$ cat src/rtl/dbus_sram_bridge.sv
// Data-bus responder: turns each MMU data access into one SRAM-like transaction
// and stalls the pipeline until it completes, is aborted by timeout, or is reset.
module dbus_sram_bridge #(
  parameter int unsigned TIMEOUT_CYC = 0
) (
  input  logic        clk,
  input  logic        rst,
  input  logic        dbus_en,
  input  logic [3:0]  dbus_wen,
  input  logic [31:0] dbus_paddr,
  input  logic [31:0] dbus_wdata,
  output logic [31:0] dbus_rdata,
  output logic        dbus_streq,
  input  logic        pl_stall,
  output logic        data_req,
  output logic        data_wr,
  output logic [1:0]  data_size,
  output logic [31:0] data_addr,
  output logic [31:0] data_wdata,
  input  logic        data_addr_ok,
  input  logic        data_data_ok,
  input  logic [31:0] data_rdata,
  output logic        bus_err
);

  typedef enum logic [1:0] {
    IDLE = 2'd0,
    REQ  = 2'd1,
    WAIT = 2'd2,
    DONE = 2'd3
  } state_t;

  state_t      state;
  state_t      state_nxt;
  logic [31:0] tmo_cnt;
  logic        tmo_hit;
  logic        complete;
  logic        tmo_abort;
  logic        accept;
  logic [1:0]  size_map;
  logic [1:0]  off_map;

  // Byte-enable pattern to transfer size and low address bits.
  always_comb begin
    // NOTE: every output of a combinational block gets a default first so no latch is inferred.
    size_map = 2'd2;
    off_map  = 2'd0;
    case (dbus_wen)
      4'b0011: begin size_map = 2'd1; off_map = 2'd0; end
      4'b1100: begin size_map = 2'd1; off_map = 2'd2; end
      4'b0001: begin size_map = 2'd0; off_map = 2'd0; end
      4'b0010: begin size_map = 2'd0; off_map = 2'd1; end
      4'b0100: begin size_map = 2'd0; off_map = 2'd2; end
      4'b1000: begin size_map = 2'd0; off_map = 2'd3; end
      default: begin size_map = 2'd2; off_map = 2'd0; end
    endcase
  end

  assign tmo_hit = (TIMEOUT_CYC != 0) && (tmo_cnt == TIMEOUT_CYC - 1);
  assign accept  = (state == IDLE) && dbus_en;

  always_comb begin
    state_nxt  = state;
    dbus_streq = 1'b0;
    complete   = 1'b0;
    tmo_abort  = 1'b0;
    case (state)
      IDLE: begin
        dbus_streq = dbus_en;
        if (dbus_en) state_nxt = REQ;
      end
      REQ: begin
        dbus_streq = 1'b1;
        if (data_addr_ok && data_data_ok) begin
          complete  = 1'b1;
          state_nxt = DONE;
        end else if (tmo_hit) begin
          tmo_abort = 1'b1;
          state_nxt = DONE;
        end else if (data_addr_ok) begin
          state_nxt = WAIT;
        end
      end
      WAIT: begin
        dbus_streq = 1'b1;
        if (data_data_ok) begin
          complete  = 1'b1;
          state_nxt = DONE;
        end else if (tmo_hit) begin
          tmo_abort = 1'b1;
          state_nxt = DONE;
        end
      end
      DONE: begin
        // The pipeline keeps presenting the same access while held; it is never reissued.
        if (!pl_stall) state_nxt = IDLE;
      end
      default: state_nxt = IDLE;
    endcase
  end

  // NOTE: sequential state uses non-blocking assignments so all registers update together.
  always_ff @(posedge clk) begin
    if (rst) begin
      state      <= IDLE;
      tmo_cnt    <= '0;
      data_req   <= 1'b0;
      data_wr    <= 1'b0;
      data_size  <= 2'd0;
      data_addr  <= '0;
      data_wdata <= '0;
      dbus_rdata <= '0;
      bus_err    <= 1'b0;
    end else begin
      state   <= state_nxt;
      bus_err <= tmo_abort;

      if (accept) begin
        data_req   <= 1'b1;
        data_wr    <= |dbus_wen;
        data_size  <= size_map;
        data_addr  <= {dbus_paddr[31:2], off_map};
        data_wdata <= dbus_wdata;
      end else if ((state == REQ) && (data_addr_ok || tmo_abort)) begin
        data_req <= 1'b0;
      end

      // Saturating so a long stall with a large limit can never wrap into a false match.
      if (accept) begin
        tmo_cnt <= '0;
      end else if (((state == REQ) || (state == WAIT)) && (tmo_cnt != '1)) begin
        tmo_cnt <= tmo_cnt + 32'd1;
      end

      if (tmo_abort) begin
        dbus_rdata <= '0;
      end else if (complete && !data_wr) begin
        dbus_rdata <= data_rdata;
      end
    end
  end

endmodule

$ cat config.mk
export PLATFORM = asap7
export DESIGN_NAME = dbus_sram_bridge
export DESIGN_NICKNAME = d
export VERILOG_FILES = /design/src/rtl/dbus_sram_bridge.sv
export SDC_FILE = /design/constraint.sdc
export NUM_CORES = 1
export LEC_CHECK = 0
export ABC_CLOCK_PERIOD_IN_PS = 145
export BUFFER_PORTS_ARGS = -buffer_cell BUFx2_ASAP7_75t_R
export CORE_MARGIN = 1.2
export CORE_UTILIZATION = 30
export CORNER = BC
export CTS_BUF_LIST = BUFx16f_ASAP7_75t_R
export DETAILED_ROUTE_END_ITERATION = 12
export GPL_ROUTABILITY_DRIVEN = 0
export HOLD_SLACK_MARGIN = 5.0
export PLACE_DENSITY_LB_ADDON = 0.08
export SETUP_SLACK_MARGIN = 20.0
export SYNTH_ARGS = -nofsm -noshare
export SYNTH_HDL_FRONTEND = slang
export SYNTH_SLANG_ARGS = --single-unit
$ cat constraint.sdc
# times in ps, capacitances in fF
create_clock -name clk -period 145 [get_ports clk]
set_input_delay 29 -clock clk [delete_from_list [all_inputs] [get_ports clk]]
set_output_delay 29 -clock clk [all_outputs]
set_load 5 [all_outputs]
== After elaboration in Yosys (flattened, before gate mapping) ==
Cells that the tools add are included.
Storage, ports and cells
  bits in registers: 102
  input bits: 106
  output and inout port bits: 102
  word-level logic and storage cells: 47
Cells by class
  eq/ne operators: 13
  mux-type cells: 14
  reduce and logical (&&, ||, !) cells: 13
Operators by type and width (count)
  2-bit two-way mux: 5
  4-bit by 2-bit equality test with 1-bit output, second input constant: 2
  4-bit equality test, second input constant: 2
  2-bit case mux with 4 select lines: 1
  4-bit OR reduction: 2
  2-bit != test, second input constant: 3
  2-bit case mux with 3 select lines: 1
  2-bit OR reduction: 3
  2-bit equality test, second input constant: 2
  4-bit by 1-bit equality test with 1-bit output, second input constant: 1
  4-bit by 3-bit equality test with 1-bit output, second input constant: 1
  1-bit logical AND: 4
  1-bit two-way mux: 4
  1-bit case mux with 2 select lines: 2
  2-bit case mux with 2 select lines: 1
  4-bit AND reduction: 1
  3-bit != test, second input constant: 1
  2-bit by 1-bit equality test with 1-bit output, second input constant: 1
  2-bit zero test: 1
  2-bit nonzero test: 1
  1-bit zero test: 1

== Logic depth before layout (Yosys ltp) ==
Gate-level depths: netlist (run 1).
  depth after elaboration: 4
  mapped depth: 6
  depth with buffers taken out: 4

== Worst setup path after synthesis (run 1) ==
OpenSTA, ideal clock, no wires.
  path type: register to register
  from: register state[0]
  to: register dbus_rdata[10]
  library setup time: 15.1 ps
  arrival time: 140.8 ps
  required time: 129.9 ps
  path slack: -10.9 ps
  cell stages (with the launch flop): 7
  clock period less this slack: 155.9 ps
  cell sequence: DFFHQNx1 BUFx6f INVx5 AND3x2 OA211x2 BUFx6f AO22x2
On the way
  longest elaborated chain between the ends: 3
  elaborated cells on any way between the ends: 4
RTL lines
  from (decl): RTL line 33  | state_t state;
  from (signal assigned): RTL line 115  | state <= state_nxt;
  2-bit equality test or 2-bit by 1-bit equality test with 1-bit output (tied branches): RTL line 67  | case (state)
  1-bit case mux with 2 select lines *: RTL line 67
  1-bit logical AND *: RTL line 137  | end else if (complete && !data_wr) begin
  to (signal assigned): RTL line 138  | dbus_rdata <= data_rdata;
  to (decl): RTL line 12  | output logic [31:0] dbus_rdata,
Mark *: on every way between the ends. The rest lies on a longest branch, timed or not.
A chain may end at the register's enable or synchronous reset.

== Worst setup path after layout (run 1) ==
  from: register state[0]
  to: output port dbus_streq
On the way
  longest elaborated chain between the ends: 3
  elaborated cells on any way between the ends: 5
RTL lines
  2-bit by 1-bit equality test with 1-bit output or 2-bit equality test (tied branches): RTL line 67
  2-bit OR reduction (no line)
  1-bit case mux with 2 select lines *: RTL line 67
  to (decl): RTL line 13  | output logic dbus_streq,
Marks and branches as above.

==> impl_results.md, run 1 <==
- Result of the run: complete, but fails checks
- Violations in the final reports: setup timing
- Height of the die: 16.39 um
- Layout net count: 815
- Cell at the root of the clock tree: BUFx16f
- Number of instances in the synthesized netlist: 433
- Number of antenna-violating nets in the routed design: 0
- Maximum number of pins on one net before global-route repair: 33
- WL M2: 623 um
- Fmax: 5515 MHz
- Sequential fraction of the synthesis area: 50.67%
- Post-Syn Area: 58.70 um^2
- Core area: 191.8 um^2
- Max-slew violation count: 0
- Overflow left after global routing: 0
- Biggest area contributors in the synthesized netlist: DFFHQNx1, OA211x2, OR2x2
- Overall die area: 268.5 um^2
- Wire length on M3: 639 um
- Top cell type's share of synthesized area: 50.67%
- Worst supply voltage drop on vdd: 0.008563 V
- Worst min-delay path startpoint: dbus_paddr[19]
- Growth of design area from synthesis to finish: 50.15%
- Worst setup slack before clock tree synthesis: -15.65 ps
- IO Port Bufs: 204
- Seq cells post-synth: 102
- Number of vias after detailed routing: 4803
- CTS tree: done
- Sinks on the clock net: 102
- Final WL: 1572 um
- Power Density: 35730 mW/mm^2
- Number of cells on the worst reg-to-reg path: 7
- Clock insertion delay at the later pin of the skew report: 38 ps
- Number of fillers in the final layout: 1007
- Final setup violating endpoints: 100
- Library cell occupying the most area in the post-synthesis netlist: DFFHQNx1
- Final setup skew: 2.518 ps
- Worst R2R Setup Slack: -26 ps
- Number of max-capacitance violations reported: 0
- Die W: 16.39 um
- Number of stages on the worst hold path: 2
- WP data required: 116 ps
- Hold worst-path end: data_addr[19]
- H-Tree Depth: 3
- HPWL after DPL: 1117 um
- Sum of negative setup slack: -2184 ps
- Post-route minimum period: 181.3 ps
- Vias in the first global route: 4616
- Worst rel slew slack: 87.00%
- Post-place instance area: 76.52 um^2
- Global-route wire length before repair: 2304 um
- Clock Path Buffers: 2
- Warning count from the yosys run: 1
- RSZ-0062 raised after global routing: true
- Routed WL per cell: 1.926 um
- Final non-filler cell area: 88.14 um^2
- Final standard cell utilization of the core: 45.94%
- Antenna cells: 0
- Largest driver fanout on the critical path: 4
- Final worst path period share: 125.0%
- Critical R2R Launch: state[1]
- TritonCTS buffer count: 9
- Kind of end point of the critical path: output port
- Leakage power summed over all cells: 0.06127 uW
- Classification of the worst-slack hold path: in2reg
- M4 wire len: 175 um
- DRT Pass-1 Iters: 3
- Via-to-Cell Ratio: 5.886
- Hold Vio Cnt, Final: 0
- Actual transition at the worst max-transition pin: 41.60 ps
- Clock slew seen by the registers of the worst setup and hold paths: 11 ps
- Startpoint type of the worst setup path: flop
- Mapped Nets: 539
- Final worst slack: -36.32 ps
- Average footprint of a synthesized cell: 0.1356 um^2
- Global-route total usage across every layer: 6.849%
- DR iter-0 viols: 72
- Num rows: 51
- Post-synth cell types: 31
- Top Ports: 208
- Initial cell density of the core: 30.60%
- Worst setup path category: reg2out
- Arr. time, crit path: 152 ps
- Critical R2R Capture: dbus_rdata[5]
- Layout cell share with drive strength beyond 1: 67.65%
- Residual DRC count: 0
-- Yosys cell counts (all sizes together) --
master and n:
TIELO 1, XNOR2 1, OA211 65, BUF 31, OAI22 1, NOR2 4
OR2 62, AND4 1, INV 104, DFFHQN 102, OR4 1, AOI211 1
NAND2 2, AOI21 1, NAND3 1, AO21 4, AO32 1, OR3 6
OR5 1, AND3 4, AO22 32, OA21 4, AND2 3
-- area by class of cell --
cell class | instances | area, um^2 | area share (%)
multi-input combinational | 196 | 21.81 | 24.75
sequential | 102 | 29.74 | 33.75
tie | 1 | 0.04374 | 0.04963
tap | 102 | 2.974 | 3.375
timing repair buffer | 295 | 25.18 | 28.57
clock inverter | 6 | 0.5249 | 0.5955
clock buffer | 10 | 3.208 | 3.639
inverter | 104 | 4.651 | 5.277
-- stage by stage --
step / hold slack (ps) / total power [uW] / std cells
after global placement: 40.61 / 1957 / 733
final: 10.08 / 3149 / 816
after CTS: 7.766 / 3151 / 798
after global routing: 8.616 / 3235 / 816
after detailed placement: 40.40 / 1958 / 733
after floorplan: 31.47 / 1754 / 433
-- layer usage --
layer	GRT usage (%)	vias to the layer above
M1	-	1946
M2	14.75	2429
M3	11.90	306
M4	3.604	120
M5	3.718	2
M6	0	0
M7	0	-
-- worst max path at each step --
stage                   from             end  depth (start not counted)
floorplan           state[0]  dbus_rdata[10]                          6
global placement    state[0]   dbus_rdata[1]                          6
detailed placement  state[0]   dbus_rdata[8]                          6
CTS                 state[1]      dbus_streq                          5
global route        state[1]      dbus_streq                          5
finish              state[0]      dbus_streq                          5
-- layout by cell type (no fill, tap or decap), types with 4 or more instances in the layout --
cell type	Yosys	final
AO21x1	4	4
AO22x2	30	30
BUFx16f	0	10
BUFx2	21	135
BUFx3	1	137
BUFx6f	6	23
DFFHQNx1	102	102
INVx1	102	102
NOR2x1	4	4
OA211x2	65	65
OA21x2	4	4
OR2x2	62	62
OR3x1	4	4
-- power by group --
group          internal, uW  total [uW]  switching (uW)  leakage [uW]
Sequential             1200        1230            28.3        0.0165
Clock                   651        1100             453       0.00365
Combinational           415         813             398        0.0411
-- flip-flops by register name (all words and copies together), names as in the netlist --
name        cells
dbus_rdata     32
state           2
data_wdata     32
data_wr         1
data_size       2
data_req        1
data_addr      32
-- critical path, cell delays in order, from the launching register on --
cell      delay (ps)
DFFHQNx1          38
BUFx6f            16
INVx5              5
OR3x2             23
OA21x2            15
BUFx6f            15
-- logic make-up (layout without fill, tap and decap cells) --
logic type	after synthesis	after routing	synth area share, %
buffers and inverters	135	415	12.74
xor gates and xnor gates	1	1	0.2732
and+or+nand+nor	85	86	13.19
other	1	1	0.07452
AOI/OAI and AO/OA	109	109	23.05
DFF	102	102	50.67
-- what timing repair did --
action / CTS / global route
endpoints found under the setup margin: 201 / 201
cloned: 7 / 2
gates resized for setup: 126 / 10
pin swaps: 2 / 2
hold endpoints to repair: 32 / 0
hold buffers: 32 / 0
setup buffers: 10 / 16
No activity file was read; power rests on OpenSTA's default activity.
==> run 2, diff against run 1 <==
Settings changed: PLACE_DENSITY_LB_ADDON 0.08 to unset.
==> run 2 against run 1 <==
The flow still finishes with violations (setup timing). Clock skew grew 0.56 ps. Non-clock buffer count is 16 higher. Worst hold slack gained 0.068 ps. Maximum frequency rose by 1.5%. Critical path depth unchanged.
==> impl_results.md, run 2 (synthesis gave the netlist of run 1 again) <==
- Power spent charging and discharging nets: 856.3 uW
- Core area: 191.8 um^2
- Global-route total usage across every layer: 7.107%
- Worst R2R Setup Slack: -31 ps
- Violations in the final reports: setup timing
- Routed WL per cell: 1.954 um
- TritonCTS buffer count: 9
- Clock slew seen by the registers of the worst setup and hold paths: 11 ps
- Internal power consumption: 2275 uW
- Overall die area: 268.5 um^2
- Most common cell after layout, fill and taps aside: BUFx3
- Clock insertion delay at the later pin of the skew report: 38 ps
- Max-slew violation count: 0
- Maximum number of pins on one net before global-route repair: 37
- Registers with the most flip-flops: data_addr x32, data_wdata x32, dbus_rdata x32
- Commonest non-fill, non-tap cells in the layout: BUFx3, BUFx2, INVx1, DFFHQNx1, OA211x2
- Antenna cells: 0
- DR iter-0 viols: 80
- Final setup skew: 3.082 ps
- Layout net count: 830
- Worst rel slew slack: 83.34%
- Startpoint type of the worst setup path: flop
- Num rows: 51
- Post-route minimum period: 178.7 ps
- Number of cells on the worst reg-to-reg path: 7
- Height of the die: 16.39 um
- Power Density: 35180 mW/mm^2
- Worst setup path category: reg2out
- Number of vias after detailed routing: 4913
- Register share of total power: 39.4%
- Final WL: 1622 um
- Die W: 16.39 um
- Arr. time, crit path: 150 ps
- Final worst slack: -33.71 ps
- Capture point of the worst path: dbus_streq
- Overflow left after global routing: 0
- Global-route wire length before repair: 2403 um
- Hold slack final: 10.14 ps
- Switching Share: 27.34%
- Number of max-capacitance violations reported: 0
- Top Ports: 208
- Critical R2R Launch: state[0]
- Critical R2R Capture: data_wr
- Final setup violating endpoints: 100
- Residual DRC count: 0
- CTS tree: done
- Sinks on the clock net: 102
- Part of the power in combinational logic: 26.8%
- Crit. Startpoint: state[0]
- Number of antenna-violating nets in the routed design: 0
- Via-to-Cell Ratio: 5.919
- IO Port Bufs: 204
- Vias in the first global route: 4810
- DRT Pass-1 Iters: 2
- Classification of the worst-slack hold path: in2reg
- Actual transition at the worst max-transition pin: 53.32 ps
- HPWL after DPL: 1134 um
- Clock Path Buffers: 2
- Fmax: 5596 MHz
- Worst min-delay path startpoint: dbus_paddr[19]
- RSZ-0062 raised after global routing: true
- Leakage power summed over all cells: 0.06215 uW
- Largest driver fanout on the critical path: 2
- Initial cell density of the core: 30.60%
- Final worst path period share: 123.2%
- Clock power share: 33.8%
- Cell at the root of the clock tree: BUFx16f
- Sum of negative setup slack: -2663 ps
- Layout cell share with drive strength beyond 1: 68.27%
- WP data required: 116 ps
- Result of the run: complete, but fails checks
- Kind of end point of the critical path: output port
- H-Tree Depth: 3
- Hold Vio Cnt, Final: 0
- Growth of design area from synthesis to finish: 51.64%
- Worst supply voltage drop on vdd: 0.01017 V
-- run 2: worst min-delay path by stage --
stage / to / slack, ps / cells after the start
final: data_addr[19] / 10 / 2
after global routing: data_addr[19] / 9 / 2
after CTS: data_addr[19] / 8 / 2
after detailed placement: data_addr[1] / 41 / 1
after global placement: data_addr[1] / 41 / 1
after floorplan: dbus_rdata[10] / 31 / 1
-- run 2: layout make-up --
type                            instances  area [um^2]
Fill cell                             911        102.8
Sequential cell                       102        29.74
Timing Repair Buffer                  311        26.55
Multi-Input combinational cell        195        21.55
Inverter                              104        4.651
Clock buffer                           10        3.208
Tap cell                              102        2.974
Clock inverter                          5       0.2916
Tie cell                                1      0.04374
-- run 2: stage by stage --
stage	cells	power [uW]	area, um^2	utilization, %	worst slack (ps)
5_1_grt	830	3214	89.01	46.40	-37.34
4_1_cts	806	3117	86.85	45.27	-36.94
3_5_place_dp	729	1954	76.22	39.73	-15.67
3_3_place_gp	729	1949	76.22	39.73	-13.18
2_1_floorplan	433	1754	59.33	-	-8.205
6_report	830	3132	89.01	46.40	-33.71
-- run 2: power groups by stage --
stage	sequential [uW]	combinational (uW)	clock, uW
floorplan	1260	495	0
detailed placement	1260	692	0
global route	1240	873	1110
global placement	1260	687	0
finish	1230	839	1060
CTS	1230	812	1070
-- run 2: worst max-delay path, cell delays in order, from the launching register on --
cell      delay (ps)
DFFHQNx1          38
BUFx6f            15
INVx5              4
OR3x2             24
OA21x2            15
BUFx6f            14
-- run 2: layer usage --
metal	wire length, um	vias to the layer above	global-route usage (%)	part of all wire (%)
M1	-	1973	-	-
M2	614	2511	15.43	38
M3	695	330	13.14	43
M4	216	99	3.383	13
M5	95	0	3.015	5.9
M6	0	0	0	0
M7	0	-	0	0
-- run 2: what timing repair did --
action,4_1_cts,5_1_grt
endpoints found under the setup margin,201,201
hold buffers,32,0
gates resized for setup,129,1
pin swaps,2,12
cloned,8,1
endpoints found under the hold margin,32,0
setup buffers,22,23
